`src/rtl/fp32_stream_accum.sv`:
```
// rtl/fp32_stream_accum.sv - handshaked FP32 group accumulator with its combinational FP32 adder
// Optional output clamp of negative results to +0 when FP_ACCUM_RELU_EN is defined.

module fp32_add (
  input  logic        i_op,
  input  logic [31:0] i_a,
  input  logic [31:0] i_b,
  output logic [31:0] o_sum
);
  logic [31:0] w_b, w_big, w_sml;
  logic        w_a_nan, w_b_nan, w_a_inf, w_b_inf, w_sub, w_found, w_rnd;
  logic [7:0]  w_e_big, w_e_sml, w_d;
  logic [26:0] w_m_big, w_m_sml, w_m_sh, w_norm;
  logic [27:0] w_sum;
  logic [9:0]  w_e;
  logic [4:0]  w_lz, w_sh;
  logic [24:0] w_mant;

  assign w_b = {i_b[31] ^ i_op, i_b[30:0]};

  always_comb begin
    w_a_nan = (&i_a[30:23]) && (|i_a[22:0]);
    w_b_nan = (&w_b[30:23]) && (|w_b[22:0]);
    w_a_inf = (&i_a[30:23]) && !(|i_a[22:0]);
    w_b_inf = (&w_b[30:23]) && !(|w_b[22:0]);
    w_big   = (w_b[30:0] > i_a[30:0]) ? w_b : i_a;
    w_sml   = (w_b[30:0] > i_a[30:0]) ? i_a : w_b;
    w_sub   = w_big[31] ^ w_sml[31];
    // Denormals carry a zero hidden bit and the same scale as exponent 1.
    w_e_big = (w_big[30:23] == 8'd0) ? 8'd1 : w_big[30:23];
    w_e_sml = (w_sml[30:23] == 8'd0) ? 8'd1 : w_sml[30:23];
    w_m_big = {|w_big[30:23], w_big[22:0], 3'b000};
    w_m_sml = {|w_sml[30:23], w_sml[22:0], 3'b000};
    w_d     = w_e_big - w_e_sml;
    if (w_d >= 8'd27) begin
      w_m_sh = {26'd0, |w_m_sml};
    end else begin
      w_m_sh = (w_m_sml >> w_d) | {26'd0, |(w_m_sml & ~({27{1'b1}} << w_d))};
    end
    w_sum = w_sub ? ({1'b0, w_m_big} - {1'b0, w_m_sh}) : ({1'b0, w_m_big} + {1'b0, w_m_sh});
    w_e   = {2'b00, w_e_big};
    w_lz    = 5'd27;
    w_found = 1'b0;
    for (int i = 26; i >= 0; i--) begin
      if (!w_found && w_sum[i]) begin
        w_found = 1'b1;
        w_lz    = 5'(26 - i);
      end
    end
    w_sh   = 5'd0;
    w_norm = w_sum[26:0];
    if (w_sum[27]) begin
      w_norm = {w_sum[27:2], w_sum[1] | w_sum[0]};
      w_e    = w_e + 10'd1;
    end else begin
      // Left normalisation stops at exponent 1 so small results become denormal.
      if ({5'd0, w_lz} <= w_e - 10'd1) w_sh = w_lz;
      else                             w_sh = 5'(w_e - 10'd1);
      w_norm = w_sum[26:0] << w_sh;
      w_e    = w_e - {5'd0, w_sh};
    end
    w_rnd  = w_norm[2] & (w_norm[1] | w_norm[0] | w_norm[3]);
    w_mant = {1'b0, w_norm[26:3]} + {24'd0, w_rnd};
    if (w_mant[24]) begin
      w_mant = w_mant >> 1;
      w_e    = w_e + 10'd1;
    end
    if (w_a_nan || w_b_nan || (w_a_inf && w_b_inf && (i_a[31] != w_b[31]))) begin
      o_sum = 32'h7FC00000;
    end else if (w_a_inf) begin
      o_sum = i_a;
    end else if (w_b_inf) begin
      o_sum = w_b;
    end else if (w_sum == 28'd0) begin
      o_sum = {w_sub ? 1'b0 : w_big[31], 31'd0};
    end else if (w_e >= 10'd255) begin
      o_sum = {w_big[31], 8'hFF, 23'd0};
    end else begin
      o_sum = {w_big[31], w_mant[23] ? w_e[7:0] : 8'd0, w_mant[22:0]};
    end
  end
endmodule

module fp32_stream_accum #(
  parameter int MAX_TERMS = 9,
  parameter int CNT_W     = $clog2(MAX_TERMS + 1)
) (
  input  logic             i_clk,
  input  logic             i_rst_n,
  input  logic             i_clear,
  input  logic [CNT_W-1:0] i_cfg_terms,
  input  logic             i_in_valid,
  output logic             o_in_ready,
  input  logic [31:0]      i_in_data,
  output logic             o_out_valid,
  input  logic             i_out_ready,
  output logic [31:0]      o_out_data,
  output logic [CNT_W-1:0] o_term_cnt,
  output logic             o_busy
);
  typedef enum logic [1:0] {S_IDLE, S_ACCUM, S_HOLD} state_t;

  state_t           r_state, w_state_n;
  logic [31:0]      r_acc, w_sum;
  logic [CNT_W-1:0] r_cnt, r_len, w_len, w_cnt_inc;
  logic             w_accept;

  localparam logic [CNT_W-1:0] LP_ONE = {{(CNT_W-1){1'b0}}, 1'b1};
  localparam logic [CNT_W-1:0] LP_MAX = CNT_W'(MAX_TERMS);

  fp32_add u_add (
    .i_op  (1'b0),
    .i_a   (r_acc),
    .i_b   (i_in_data),
    .o_sum (w_sum)
  );

  assign w_cnt_inc = r_cnt + LP_ONE;

  always_comb begin
    w_len = i_cfg_terms;
    if (i_cfg_terms == '0)         w_len = LP_ONE;
    else if (i_cfg_terms > LP_MAX) w_len = LP_MAX;
  end

  always_ff @(posedge i_clk or negedge i_rst_n) begin
    if (!i_rst_n) r_state <= S_IDLE;
    else          r_state <= w_state_n;
  end

  always_comb begin
    w_state_n   = r_state;
    o_in_ready  = i_rst_n && (r_state != S_HOLD);
    o_out_valid = (r_state == S_HOLD);
    o_busy      = (r_state != S_IDLE);
    w_accept    = i_in_valid && o_in_ready && !i_clear;
    case (r_state)
      S_IDLE: begin
        if (w_accept) w_state_n = (w_len == LP_ONE) ? S_HOLD : S_ACCUM;
      end
      S_ACCUM: begin
        if (i_clear)                              w_state_n = S_IDLE;
        else if (w_accept && w_cnt_inc == r_len)  w_state_n = S_HOLD;
      end
      S_HOLD: begin
        if (i_out_ready) w_state_n = S_IDLE;
      end
      default: w_state_n = S_IDLE;
    endcase
  end

  always_ff @(posedge i_clk or negedge i_rst_n) begin
    if (!i_rst_n) begin
      r_acc <= 32'h0;
      r_cnt <= '0;
      r_len <= LP_ONE;
    end else if (r_state == S_HOLD) begin
      if (i_out_ready) r_cnt <= '0;
    end else if (i_clear) begin
      r_acc <= 32'h0;
      r_cnt <= '0;
    end else if (w_accept) begin
      if (r_state == S_IDLE) begin
        // First term loads directly so a lone -0 survives.
        r_len <= w_len;
        r_acc <= i_in_data;
        r_cnt <= LP_ONE;
      end else begin
        r_acc <= w_sum;
        r_cnt <= w_cnt_inc;
      end
    end
  end

`ifdef FP_ACCUM_RELU_EN
  assign o_out_data = (r_acc[31] && r_acc != 32'h80000000) ? 32'h00000000 : r_acc;
`else
  assign o_out_data = r_acc;
`endif

  assign o_term_cnt = r_cnt;
endmodule

```
`config.mk`:
```
export PLATFORM = ihp-sg13g2
export DESIGN_NAME = fp32_stream_accum
export DESIGN_NICKNAME = d
export VERILOG_FILES = /design/src/rtl/fp32_stream_accum.sv
export SDC_FILE = /design/constraint.sdc
export NUM_CORES = 1
export LEC_CHECK = 0
export BUFFER_PORTS_ARGS = -buffer_cell sg13g2_buf_2
export CELL_PAD_IN_SITES_DETAIL_PLACEMENT = 1
export CELL_PAD_IN_SITES_GLOBAL_PLACEMENT = 2
export CORE_AREA = 18 18 318 321
export DETAILED_ROUTE_END_ITERATION = 12
export DIE_AREA = 0 0 336 339
export GPL_ROUTABILITY_DRIVEN = 0
export PLACE_DENSITY = 0.79
export RECOVER_POWER = 50
export SETUP_SLACK_MARGIN = 0.02
export SLEW_MARGIN = 15
export SYNTH_ARGS = -nofsm -noshare
export SYNTH_HDL_FRONTEND = slang
export SYNTH_SLANG_ARGS = --single-unit
export TNS_END_PERCENT = 1
```
`constraint.sdc`:
```
create_clock -name i_clk -period 8 [get_ports i_clk]
set_clock_uncertainty 0.1 [all_clocks]
set_input_delay 1.6 -clock i_clk [delete_from_list [all_inputs] [get_ports i_clk]]
set_output_delay 1.6 -clock i_clk [all_outputs]
set_load 0.005 [all_outputs]
```
### Word level (Yosys, flattened, before mapping)

Index checks and enable logic that the tools add are counted.

| word-level totals | value |
|---|---|
| logic and storage cells | 216 |
| input bits | 41 |
| flip-flop bits (word level) | 42 |
| output and inout port bits | 39 |

| cells by class | value |
|---|---|
| bitwise logic cells | 10 |
| add/sub/neg operators | 9 |
| $lt $le $gt $ge | 5 |
| reduce and logical (&&, ||, !) cells | 87 |
| eq/ne operators | 10 |
| shift-type cells | 3 |
| mux-type cells | 88 |

Operators by type and width:

| operator | count |
|---|---|
| 32-bit 2-to-1 mux | 9 |
| 5-bit 2-to-1 mux | 29 |
| 27-bit 2-to-1 mux | 2 |
| 23-bit OR reduction | 2 |
| 1-bit logical AND | 36 |
| 31-bit > comparator | 1 |
| 31-bit 2-to-1 mux | 1 |
| 31-bit OR reduction | 1 |
| 1-bit zero test | 29 |
| 27-bit by 27-bit adder with 28-bit output | 1 |
| 28-bit zero test | 1 |
| 28-bit 2-to-1 mux | 1 |
| 4-bit 2-to-1 mux | 7 |
| 27-bit by 27-bit subtractor with 28-bit output | 1 |
| 27-bit AND | 1 |
| 1-bit 2-to-1 mux | 27 |
| 27-bit inverter | 1 |
| 27-bit by 1-bit OR with 27-bit output | 1 |
| 27-bit OR reduction | 1 |
| 27-bit by 5-bit << shifter with 27-bit output | 1 |
| 27-bit by 8-bit << shifter with 27-bit output, first input constant | 1 |
| 27-bit by 8-bit right shift with 27-bit output | 1 |
| 24-bit by 1-bit adder with 25-bit output | 1 |
| 24-bit 2-to-1 mux | 1 |
| 38 further kinds | 55 |

### Longest topological paths before layout

Gate-level depths: netlist of the first run.

| depth | value |
|---|---|
| depth after elaboration | 111 |
| gate-level depth with buffers | 65 |
| gate-level depth less buffers | 37 |

### Cells and area by module

From an unflattened synthesis of the first run, not the netlist that was laid out.

| second synthesis, totals | value |
|---|---|
| cells, all modules | 2698 |
| area total of the unflattened synthesis | 30969.2 um^2 |

By module, submodules not included:

| module | cells each | seq. area each (um^2) | instances | area each (um^2) |
|---|---|---|---|---|
| fp32_add | 2481 | 0.0 | 1 | 27042.2 |
| fp32_stream_accum | 217 | 2057.5 | 1 | 3927.0 |

### Worst setup path before layout of the first run

No wires, ideal clock.

| path | value |
|---|---|
| path kind | input to register |
| start point | input i_in_data[5] |
| end point | register r_acc[10], in the netlist o_out_data[10] |
| stages on the path | 60 |
| path buffers | 23 |
| arrival time | 8.109 ns |
| setup slack | -0.331 ns |
| library setup time | 0.122 ns |
| required time | 7.778 ns |
| cell sequence | buf_2 nor2b_1 or4_1 or4_1 nor3_2 nor2_2 a21oi_2 buf_8 mux2_1 buf_8 nand3_1 buf_8 buf_16 nand3_1 buf_4 a221oi_1 a221oi_1 buf_4 [24 not listed] mux2_1 buf_8 nor4_1 a221oi_1 o21ai_1 buf_2 and4_1 and4_1 buf_8 nand4_1 buf_4 o21ai_1 a21oi_2 buf_8 nand2_2 buf_8 buf_16 o21ai_1 |

| between the ends | value |
|---|---|
| word-level cells in the longest chain between the ends | 111 |
| elaborated cells on any way between the ends | 165 |
| those cells by class | add/sub (8); order compare (4); eq/ne (1); shift (3); mux (73); bitwise (8); reduce/logical (68) |

RTL lines:

| what | line | RTL |
|---|---|---|
| start, declared | 94 | `input logic [31:0] i_in_data,` |
| 31-bit > comparator | 26, 27 |  |
| 32-bit 2-to-1 mux (on tied branches) | 26, 27 |  |
| 8-bit zero test (on tied branches) | 30, 31 |  |
| 8-bit 2-to-1 mux (on tied branches) | 30, 31 |  |
| 8-bit subtractor | 34 | `w_d = w_e_big - w_e_sml;` |
| 27-bit by 8-bit << shifter with 27-bit output | 38 | `w_m_sh = (w_m_sml >> w_d) \| {26'd0, \|(w_m_sml & ~({27{1'b1}} << w_d))};` |
| 27-bit inverter | 38 |  |
| 27-bit AND | 38 |  |
| [95 not listed] | n/a |  |
| 31-bit 2-to-1 mux | 76 | `end else if (w_e >= 10'd255) begin` |
| 32-bit 2-to-1 mux | 74 | `end else if (w_sum == 28'd0) begin` |
| 32-bit 2-to-1 mux | 72 | `end else if (w_b_inf) begin` |
| 32-bit 2-to-1 mux | 70 | `end else if (w_a_inf) begin` |
| 32-bit 2-to-1 mux | 68 | `if (w_a_nan \|\| w_b_nan \|\| (w_a_inf && w_b_inf && (i_a[31] != w_b[31]))) begin` |
| 32-bit 2-to-1 mux | 163 | `if (r_state == S_IDLE) begin` |
| 32-bit 2-to-1 mux | 162 | `end else if (w_accept) begin` |
| 32-bit 2-to-1 mux | 159 | `end else if (i_clear) begin` |
| end signal, assigned | 166 | `r_acc <= i_in_data;` |
| end signal, assigned | 169 | `r_acc <= w_sum;` |
| end, declared | 104 | `logic [31:0] r_acc, w_sum;` |

Parallel ways exist; a longest one is shown, timed or not. The select of a mux whose other input is x is not followed.
A chain may end at the register's enable or synchronous reset.

### Final worst setup path of the first run

| path | value |
|---|---|
| start point | input i_in_data[13] |
| end point | register r_acc[24], in the netlist o_out_data[24] |

| between the ends | value |
|---|---|
| word-level cells in the longest chain between the ends | 111 |
| elaborated cells on any way between the ends | 166 |
| those cells by class | add/sub (8); order compare (4); eq/ne (1); shift (3); mux (74); bitwise (8); reduce/logical (68) |

RTL lines:

| what | line |
|---|---|
| 31-bit > comparator | 26, 27 |
| 32-bit 2-to-1 mux (on tied branches) | 26, 27 |
| 8-bit zero test (on tied branches) | 30, 31 |
| 8-bit 2-to-1 mux (on tied branches) | 30, 31 |
| 8-bit subtractor | 34 |
| 27-bit by 8-bit << shifter with 27-bit output | 38 |
| 27-bit inverter | 38 |
| 27-bit AND | 38 |
| [95 not listed] | n/a |
| 31-bit 2-to-1 mux | 76 |
| 32-bit 2-to-1 mux | 74 |
| 32-bit 2-to-1 mux | 72 |
| 32-bit 2-to-1 mux | 70 |
| 32-bit 2-to-1 mux | 68 |
| 32-bit 2-to-1 mux | 163 |
| 32-bit 2-to-1 mux | 162 |
| 32-bit 2-to-1 mux | 159 |

Parallel ways exist; a longest one is shown, timed or not. The select of a mux whose other input is x is not followed.

==> reports/summary.md, run 1 <==
### Clocking
- TritonCTS clock tree: built
- Sinks on Clock Net: 42
- Max clock buf depth: 2
- H-tree levels: 3
- clock transition at the registers of the reported paths: 0.02 ns
- later-pin clock latency in the skew report: 0.16 ns
- total CTS buffers: 9
- clock tree root buffer cell: buf_16
- Hold-fix buffers, CTS: 0

### Floorplanning
- Well-Tap Cells: 0
- Initial Utilization: 0.367
- DIE WIDTH: 336 um
- standard-cell rows: 79
- Die Outline Area: 114,000 sq um
- area of the placeable core: 89,400 sq um
- io pins: 80
- vertical die dimension: 339 um

### Cells and area
- ANT cells: 0
- post-synthesis to final-layout area growth: 25.9%
- layout cell share with drive strength beyond 1: 0.111
- most used cells in the layout excluding fill and tap cells: 1,201 x buf_1, 275 x o21ai_1, 264 x nand2_1
- final standard cell utilization of the core: 0.462
- most common cell after layout, fill and taps aside: buf_1
- net total in the final layout: 4,041
- final cell count without fillers: 4,004

### Critical path
- Startpoint Class: primary input
- critical path arrival: 9.21 ns
- peak fanout along the critical path: 8
- critical path's most frequent cell: buf_1
- Critical Path RT: 7.95 ns
- Critical Path Sink Type: register
- CP max stage cell: nand4_1
- maximum single-stage delay on the critical path: 0.27 ns
- kind of critical path: primary input to register

### Drt
- initial drt markers: 3,164
- total vias in the final route: 28,700
- total DRC errors in the routed layout: 0
- detailed-route wire length: 146 mm
- via density per instance: 7.16
- router iterations before antenna repair: 6
- number of nets with antenna violations after detailed routing: 0
- average wire per cell in the routed design: 36.3 um

### Pwr
- power density over cell area: 142 nW/um^2
- Final Power: 5.87 mW
- Max VDD drop: 3.85 mV
- static leakage: 2710 nW

### Yosys
- synthesized area divided by synthesized cell count: 11.3 sq um
- multiplexer area fraction after synthesis: 0.118
- post-synthesis share of cell area spent on and, or, nand and nor gates: 0.355
- share of the synthesized area in compound gates (AO/OA/AOI/OAI): 0.245
- largest family of logic cells by synthesized area: simple AND/OR/NAND/NOR gates
- unique cell type count in the Yosys netlist: 41
- synthesized cell area: 32,900 sq um
- share of synthesized area occupied by flip-flops and latches: 0.0626
- synthesized instance count: 2,910
- post-synthesis xor/xnor area fraction: 0.0499
- syn_nets: 2,951
- count of synthesis-stage warnings from yosys: 1
- post-synthesis register bit count: 42

### Timing
- highest clock rate: 108 MHz
- share of the clock period used by the worst path: 1.16
- Max-slew headroom: 0.762
- worst setup slack after layout: -1.26 ns
- actual slew at the worst max-slew pin: 0.598 ns
- post-layout minimum cycle time: 9.26 ns
- max-fanout violation count: 0
- Final Hold Vio Count: 0
- final-report max-slew violation count: 0
- final number of setup-violating endpoints: 31
- RSZ-0062 raised after global routing: yes

### Global route
- total global routing overflow: 0
- Metal4 usage: 0.0258
- pin count of the biggest net entering global routing: 9
- highest-utilization routing layer at the global route stage: Metal2
- Metal3 track demand over resource in global routing: 0.239
- total track usage: 0.159
- number of global-route vias before repair: 27,200
- wire length of the first global-routing pass: 211 mm
- antenna violations before repair: 0
- Metal2 routing resource usage after global routing: 0.388

### Outcome
- violations in the final reports: negative setup slack
- status: complete, but fails checks

### Min path
- class of the most critical hold timing path: register to register

### Place
- detailed-placement wirelength estimate: 122 mm
- number of buffer cells added on primary ports: 79
- placed instance count: 3,846

### Run
- count of maximum capacitance violations: 0

==> kinds of logic after synthesis <==
family	after synthesis
xor gates and xnor gates	113
AOI/OAI and AO/OA	764
muxes	180
and+or+nand+nor	1271
buffers and inverters	540
DFF	42
==> layout make-up <==
cell class                      count  area (sq um)
Timing Repair Buffer             1521         12800
Clock buffer                        9           408
Fill cell                        7376         48100
Multi-Input combinational cell   2328         25500
Clock inverter                      6          32.7
Sequential cell                    42          2060
Inverter                           98           535
==> Yosys cell counts <==
cell type,instances,area share
inv_1,97,0.016
nor3_2,11,0.0055
nor4_1,51,0.017
mux4_1,30,0.035
or3_2,1,0.00044
nand2_1,270,0.060
a21oi_2,10,0.0044
buf_2,119,0.033
or4_1,21,0.0093
or2_1,40,0.011
nor2_2,5,0.0017
a21oi_1,202,0.056
nand3_1,143,0.039
and3_2,3,0.0012
a22oi_1,77,0.025
buf_4,90,0.040
nor2b_1,39,0.011
buf_16,4,0.0055
and4_1,25,0.011
xnor2_1,74,0.033
inv_2,1,0.00022
nor4_2,12,0.0079
nand4_1,68,0.023
dfrbpq_1,42,0.063
and2_1,78,0.022
buf_8,50,0.036
nand2b_1,71,0.020
o21ai_1,275,0.076
xor2_1,39,0.017
nor3_1,98,0.027
or3_1,37,0.014
nand2_2,9,0.0030
buf_1,179,0.040
mux2_2,1,0.00061
mux2_1,149,0.082
nand3b_1,24,0.0093
a21o_1,90,0.035
a221oi_1,109,0.048
nor2_1,237,0.052
and3_1,28,0.011
a21o_2,1,0.00044
==> final timing paths <==
| kind | from | end | slack [ns] | depth (start not counted) |
|---|---|---|---|---|
| setup / recovery | i_in_data[13] | o_out_data[24]$_DFFE_PN0P_ | -1.26 | 59 |
| hold reg to reg | o_term_cnt[3]$_DFFE_PN0P_ | o_term_cnt[3]$_DFFE_PN0P_ | 0.24 | 2 |
| max in group asynchronous | i_rst_n | o_out_data[2]$_DFFE_PN0P_ | 5.33 | 4 |
| min in group asynchronous | i_rst_n | r_len[2]$_DFFE_PN0P_ | 1.69 | 1 |
| hold / removal | o_term_cnt[3]$_DFFE_PN0P_ | o_term_cnt[3]$_DFFE_PN0P_ | 0.24 | 2 |
| setup reg to reg | o_out_data[13]$_DFFE_PN0P_ | o_out_data[24]$_DFFE_PN0P_ | -0.23 | 58 |
==> sequential cells by signal, indices dropped and copies added, names as in the netlist <==
register / cells
o_term_cnt: 4
r_state: 2
o_out_data: 32
r_len: 4
==> power breakdown <==
part / switching [mW] / internal [mW] / total (mW)
Sequential: 0.0760 / 0.368 / 0.444
Combinational: 3.02 / 2.17 / 5.18
Clock: 0.0760 / 0.166 / 0.244
Total: 3.17 / 2.70 / 5.87
==> worst max-delay path: cells and delay by family <==
kind | cells | cell delay, ns
AO/OA/AOI/OAI | 12 | 1.45
XOR/XNOR | 2 | 0.23
buffers and inverters | 25 | 2.70
multiplexers | 5 | 0.96
AND/OR/NAND/NOR | 15 | 2.22
==> through the flow <==
stage | hold WS [ns] | TNS, ns | setup slack (ns) | cell area (sq um)
after floorplan | 0.207 | -5.82 | -0.213 | 32900
after global placement | 0.222 | -26.35 | -0.882 | 39300
after detailed placement | 0.230 | -37.61 | -1.32 | 39300
after CTS | 0.240 | -21.19 | -0.762 | 40900
after global routing | 0.260 | -47.33 | -1.61 | 41400
final | 0.244 | -36.84 | -1.26 | 41400
==> what timing repair did <==
item,4_1_cts,5_1_grt
gates resized for setup,67,43
setup endpoints to repair,31,31
pin swaps,104,83
setup buffers,101,42
==> layer usage <==
metal   share of wire  wire [um]
Metal2           0.44      64300
Metal3           0.41      60200
Metal4           0.14      20100
Metal5         0.0061        889
(Power assumes the default switching activity.)
==> run 2, diff against run 1 <==
- RECOVER_POWER: 50 -> unset
==> run 2 against run 1 <==
  * Sequential power about the same
  * Cell area up 0.11%
  * Power up 0.13%
  * Fmax about the same
  * Clock power about the same
  * Highest routed layer unchanged
  * Non-clock buffer count unchanged
  * The flow still finishes with violations (negative setup slack)
==> reports/summary.md, run 2 (synthesized netlist as in run 1, its figures left out) <==
### Outcome
- status: complete, but fails checks
- violations in the final reports: negative setup slack

### Timing
- worst setup slack after layout: -1.26 ns
- highest clock rate: 108 MHz
- Final Hold Vio Count: 0
- Max-slew headroom: 0.764
- post-layout minimum cycle time: 9.26 ns
- share of the clock period used by the worst path: 1.16
- max-fanout violation count: 0
- actual slew at the worst max-slew pin: 0.592 ns
- worst slack on hold paths: 0.243 ns
- final number of setup-violating endpoints: 31
- final-report max-slew violation count: 0
- RSZ-0062 raised after global routing: yes

### Cells and area
- net total in the final layout: 4,041
- most common cell after layout, fill and taps aside: buf_1
- layout cell share with drive strength beyond 1: 0.117
- ANT cells: 0
- final standard cell utilization of the core: 0.463
- Seq. cell area: 2060 sq um
- area used by multi-input combinational logic: 25,500 sq um
- most used cells in the layout excluding fill and tap cells: 1,175 x buf_1, 275 x o21ai_1, 264 x nand2_1
- post-synthesis to final-layout area growth: 26.0%
- fillers: 7,374
- final cell count without fillers: 4,004
- max FFs per register: 32

### Drt
- Routed Metal2 length: 64.4 mm
- Metal4 wire length: 20.1 mm
- average wire per cell in the routed design: 36.3 um
- initial drt markers: 2,987
- uppermost layer routed: Metal5
- total vias in the final route: 28,600
- wire length on Metal3: 60.1 mm
- via density per instance: 7.15
- detailed-route wire length: 145 mm
- total DRC errors in the routed layout: 0
- router iterations before antenna repair: 5
- number of nets with antenna violations after detailed routing: 0

### Pwr
- combinational group share of total power: 0.883
- Final Power: 5.88 mW
- share of total power consumed by net switching: 0.539
- power density over cell area: 142 nW/um^2
- net switching power: 3.17 mW
- static leakage: 2710 nW
- clock network fraction of design power: 0.042
- Sequential Power Share: 0.075
- Max VDD drop: 3.86 mV
- cell internal power dissipation: 2.71 mW

### Critical path
- Startpoint Class: primary input
- reg2reg path depth: 58
- worst reg2reg path endpoint: o_out_data[26]$_DFFE_PN0P_
- Crit Reg-Reg Startpoint: o_out_data[13]$_DFFE_PN0P_
- Critical Path Sink Type: register
- kind of critical path: primary input to register
- critical path arrival: 9.20 ns
- R2R Setup Slk: -0.23 ns
- critical path's most frequent cell: buf_1
- peak fanout along the critical path: 8
- maximum single-stage delay on the critical path: 0.28 ns
- Critical Path RT: 7.95 ns
- CP max stage cell: nand4_1

### Global route
- pin count of the biggest net entering global routing: 9
- number of global-route vias before repair: 27,200
- total global routing overflow: 0
- total track usage: 0.159
- wire length of the first global-routing pass: 211 mm
- antenna violations before repair: 0

### Clocking
- Hold-fix buffers, CTS: 0
- TritonCTS clock tree: built
- clock transition at the registers of the reported paths: 0.02 ns
- clock tree root buffer cell: buf_16
- Max clock buf depth: 2
- H-tree levels: 3
- total CTS buffers: 9
- later-pin clock latency in the skew report: 0.16 ns
- Sinks on Clock Net: 42

### Floorplanning
- area of the placeable core: 89,400 sq um
- DIE WIDTH: 336 um
- Initial Utilization: 0.367
- Die Outline Area: 114,000 sq um
- Well-Tap Cells: 0
- io pins: 80
- standard-cell rows: 79
- vertical die dimension: 339 um

### Place
- number of buffer cells added on primary ports: 79
- Post-Place Setup Slack: -1.32 ns
- detailed-placement wirelength estimate: 122 mm
- placed instance count: 3,846

### Min path
- class of the most critical hold timing path: register to register
- source of the worst hold timing path: r_len[1]$_DFFE_PN0P_
- Min-Delay Path Depth: 1
- capture endpoint of the worst hold path: r_len[1]$_DFFE_PN0P_

### Run
- count of maximum capacitance violations: 0

==> run 2: metrics by stage <==
step                      area [sq um]  setup TNS (ns)
final                            41400          -36.98
after floorplan                  32900           -5.82
after CTS                        40900          -21.19
after detailed placement         39300          -37.61
after global routing             41400          -47.33
after global placement           39300          -26.35
==> run 2: cell type report <==
class	count	share of cell area
multi-input combinational	2328	0.616
clock buffer	9	0.00986
timing repair buffer	1521	0.310
sequential	42	0.0497
clock inverter	6	0.000789
inverter	98	0.0129
==> run 2: repair_timing <==
action,4_1_cts,5_1_grt
setup buffers,101,42
gates resized for setup,67,43
setup endpoints to repair,31,31
pin swaps,104,83
==> run 2: worst max path at each step <==
stage,from,endpoint,cells after the start
after global placement,i_in_data[11],o_out_data[30]$_DFFE_PN0P_,51
after floorplan,i_in_data[29],o_out_data[10]$_DFFE_PN0P_,64
after CTS,i_in_data[19],o_out_data[28]$_DFFE_PN0P_,53
after detailed placement,i_in_data[19],o_out_data[28]$_DFFE_PN0P_,49
final,i_in_data[13],o_out_data[26]$_DFFE_PN0P_,59
after global routing,i_in_data[13],o_out_data[7]$_DFFE_PN0P_,61
==> run 2: power by group through the flow <==
stage,Combinational [mW],Clock (mW),Sequential (mW)
3_5_place_dp,4.79,0,0.442
6_report,5.19,0.244,0.443
3_3_place_gp,4.59,0,0.438
4_1_cts,4.93,0.240,0.439
2_1_floorplan,2.98,0,0.390
5_1_grt,5.51,0.249,0.449
==> run 2: metal layers <==
metal | track usage | vias up
Metal5 | 0.00117 | -
Metal3 | 0.239 | 2322
Metal1 | - | 12500
Metal4 | 0.0258 | 70
Metal2 | 0.388 | 13700
==> run 2: worst max-delay path: cells and delay by family <==
kind | cells | cell delay [ns]
muxes | 3 | 0.62
AOI/OAI and AO/OA | 13 | 1.66
and+or+nand+nor | 16 | 2.30
xor gates and xnor gates | 1 | 0.12
buffers and inverters | 26 | 2.88
==> run 3, diff against run 2 <==
- ABC_AREA: unset -> 1
- CORE_AREA: 18 18 318 321 -> 18 18 245 304
- DIE_AREA: 0 0 336 339 -> 0 0 263 322
- PLACE_DENSITY: 0.79 -> 0.78
==> run 3 against run 2 <==
  * The run still ends with negative setup slack unresolved
  * Die area shrank 26%
  * Register-to-register slack got worse by 2.2 ns
  * Sequential share of layout area increased by 2.3 points
  * Synthesized cell count shrank 25%
  * Cell count is 21% lower
  * Clock-buffer cell count did not move
  * Setup slack got worse by 2.4 ns
  * Critical path type unchanged
  * Largest cell class unchanged
  * Highest routed layer unchanged
==> reports/summary.md, run 3 <==
### Outcome
- status: complete, but fails checks
- violations in the final reports: negative setup slack

### Drt
- number of nets with antenna violations after detailed routing: 0
- wire length on Metal3: 30.4 mm
- uppermost layer routed: Metal5
- initial drt markers: 1,422
- total DRC errors in the routed layout: 0
- via density per instance: 5.81
- detailed-route wire length: 83.5 mm
- router iterations before antenna repair: 6
- Metal4 wire length: 8.73 mm
- Routed Metal2 length: 44.4 mm
- average wire per cell in the routed design: 26.5 um
- total vias in the final route: 18,300

### Yosys
- post-synthesis share of cell area spent on and, or, nand and nor gates: 0.507
- largest family of logic cells by synthesized area: simple AND/OR/NAND/NOR gates
- most instantiated library cell after synthesis: nand2_1
- ranking of synthesized cells by instance count: 550 x nand2_1, 227 x inv_1, 202 x nor2_1, 189 x o21ai_1, 148 x nand3_1
- top area cells in the synthesized netlist: nand2_1 19%, dfrbpq_1 9.8%, o21ai_1 8.2%, nor2_1 7.0%, nand2_2 6.6%
- area share of the leading cell type in the synthesized netlist: 0.190
- count of synthesis-stage warnings from yosys: 1
- share of the synthesized area in compound gates (AO/OA/AOI/OAI): 0.179
- post-synthesis xor/xnor area fraction: 0.0471
- syn_nets: 2,212
- synthesized area divided by synthesized cell count: 9.66 sq um
- share of synthesized area occupied by flip-flops and latches: 0.0981
- dominant register cell in the synthesized netlist: dfrbpq_1
- unique cell type count in the Yosys netlist: 37
- cell taking the most area after synthesis: nand2_1
- synthesized instance count: 2,171
- synthesized cell area: 21,000 sq um
- post-synthesis register bit count: 42
- multiplexer area fraction after synthesis: 0.00779

### Floorplanning
- DIE WIDTH: 263 um
- Die Outline Area: 84,700 sq um
- Initial Utilization: 0.326
- io pins: 80
- area of the placeable core: 64,200 sq um
- Well-Tap Cells: 0
- vertical die dimension: 322 um
- standard-cell rows: 75

### Global route
- wire length of the first global-routing pass: 126 mm
- number of global-route vias before repair: 17,800
- total global routing overflow: 0
- antenna violations before repair: 0
- total track usage: 0.128
- pin count of the biggest net entering global routing: 9

### Critical path
- Startpoint Class: primary input
- maximum single-stage delay on the critical path: 0.21 ns
- CP max stage cell: nand4_1
- Crit Reg-Reg Startpoint: o_out_data[7]$_DFFE_PN0P_
- reg2reg path depth: 124
- Critical Path RT: 7.94 ns
- crit-path leading delay family: buffers and inverters
- peak fanout along the critical path: 7
- Buf+Inv Stages, Crit Path: 61
- kind of critical path: primary input to register
- critical path's most frequent cell: buf_1
- R2R Setup Slk: -2.39 ns
- critical path arrival: 11.63 ns
- worst reg2reg path endpoint: o_out_data[14]$_DFFE_PN0P_
- Critical Path Sink Type: register

### Clocking
- later-pin clock latency in the skew report: 0.16 ns
- H-tree levels: 3
- Max clock buf depth: 2
- clock transition at the registers of the reported paths: 0.02 ns
- Hold-fix buffers, CTS: 0
- Sinks on Clock Net: 42
- total CTS buffers: 9
- TritonCTS clock tree: built
- clock tree root buffer cell: buf_16

### Timing
- final number of setup-violating endpoints: 32
- worst setup slack after layout: -3.69 ns
- actual slew at the worst max-slew pin: 0.407 ns
- max-fanout violation count: 0
- Final Hold Vio Count: 0
- final-report max-slew violation count: 0
- share of the clock period used by the worst path: 1.46
- Max-slew headroom: 0.837
- RSZ-0062 raised after global routing: yes
- post-layout minimum cycle time: 11.69 ns
- highest clock rate: 85.6 MHz

### Min path
- capture endpoint of the worst hold path: r_len[3]$_DFFE_PN0P_
- source of the worst hold timing path: r_len[3]$_DFFE_PN0P_
- class of the most critical hold timing path: register to register
- Min-Delay Path Depth: 2

### Place
- Post-Place Setup Slack: -3.19 ns
- detailed-placement wirelength estimate: 72.1 mm
- number of buffer cells added on primary ports: 79

### Cells and area
- post-synthesis to final-layout area growth: 35.5%
- max FFs per register: 32
- most common cell after layout, fill and taps aside: buf_1
- most used cells in the layout excluding fill and tap cells: 933 x buf_1, 543 x nand2_1, 231 x inv_1
- layout cell share with drive strength beyond 1: 0.135
- ANT cells: 0
- net total in the final layout: 3,186

### Run
- count of maximum capacitance violations: 0

-- run 3: changes by cell type after synthesis, moves of 86 or more --
cell | before | now
a221oi_1 | 109 | 13
buf_1 | 179 | 47
inv_1 | 97 | 227
mux2_1 | 149 | 9
nand2_1 | 270 | 550
nand2_2 | 9 | 127
o21ai_1 | 275 | 189
-- run 3: through the flow --
stage,cells,hold slack [ns],util,TNS [ns],instance area (sq um)
after global placement,3055,0.194,0.425,-83.15,27300
after detailed placement,3055,0.200,0.425,-96.62,27300
final,3149,0.208,0.442,-106.00,28400
after CTS,3133,0.210,0.440,-82.75,28300
after floorplan,2171,0.178,-,-57.07,21000
after global routing,3149,0.232,0.442,-123.03,28400
-- run 3: layout make-up --
class	instances	area, sq um
clock buffers	9	408
clock inverters	6	32.7
fillers	5661	35800
inverters	255	1490
multi-input cells	1726	15600
flip-flops and latches	42	2060
repair buffers	1111	8790
-- run 3: cell families (layout without fill, tap and decap cells) --
group                     Yosys count  after routing
AOI/OAI and AO/OA                 391            391
xor gates and xnor gates           68             68
buffers and inverters             403           1381
DFF                                42             42
muxes                               9              9
and+or+nand+nor                  1258           1258
-- run 3: how the worst max path moves through the flow --
stage	startpoint	to	slack, ns	cells after the start
after global routing	i_in_data[3]	o_out_data[14]$_DFFE_PN0P_	-4.17	115
after floorplan	i_in_data[0]	o_out_data[23]$_DFFE_PN0P_	-1.88	119
after detailed placement	i_in_data[14]	o_out_data[5]$_DFFE_PN0P_	-3.19	100
after CTS	i_in_data[9]	o_out_data[7]$_DFFE_PN0P_	-2.75	102
after global placement	i_in_data[14]	o_out_data[5]$_DFFE_PN0P_	-2.76	97
final	i_in_data[3]	o_out_data[14]$_DFFE_PN0P_	-3.69	118
-- run 3: metal layers --
layer | GRT usage | vias up
Metal1 | - | 8945
Metal2 | 0.347 | 8511
Metal3 | 0.165 | 834
Metal4 | 0.0236 | 11
Metal5 | 0 | -
-- run 3: repair_timing --
action                                  4_1_cts  5_1_grt
setup buffers                                63       16
pin swaps                                    15       18
endpoints found under the setup margin       32       32
resized for setup                            15       11
-- run 3: worst reg2reg max path, delay by kind of cell (launching register included) --
family,cells,stage delay (ns)
and+or+nand+nor,57,4.48
DFF,1,0.21
buffers and inverters,59,4.64
AOI/OAI and AO/OA,6,0.55
xor gates and xnor gates,2,0.27
Power of run 3 is left out: the tool's default activity adds up to more than one toggle a clock period on the data nets, which glitch-free logic cannot reach.
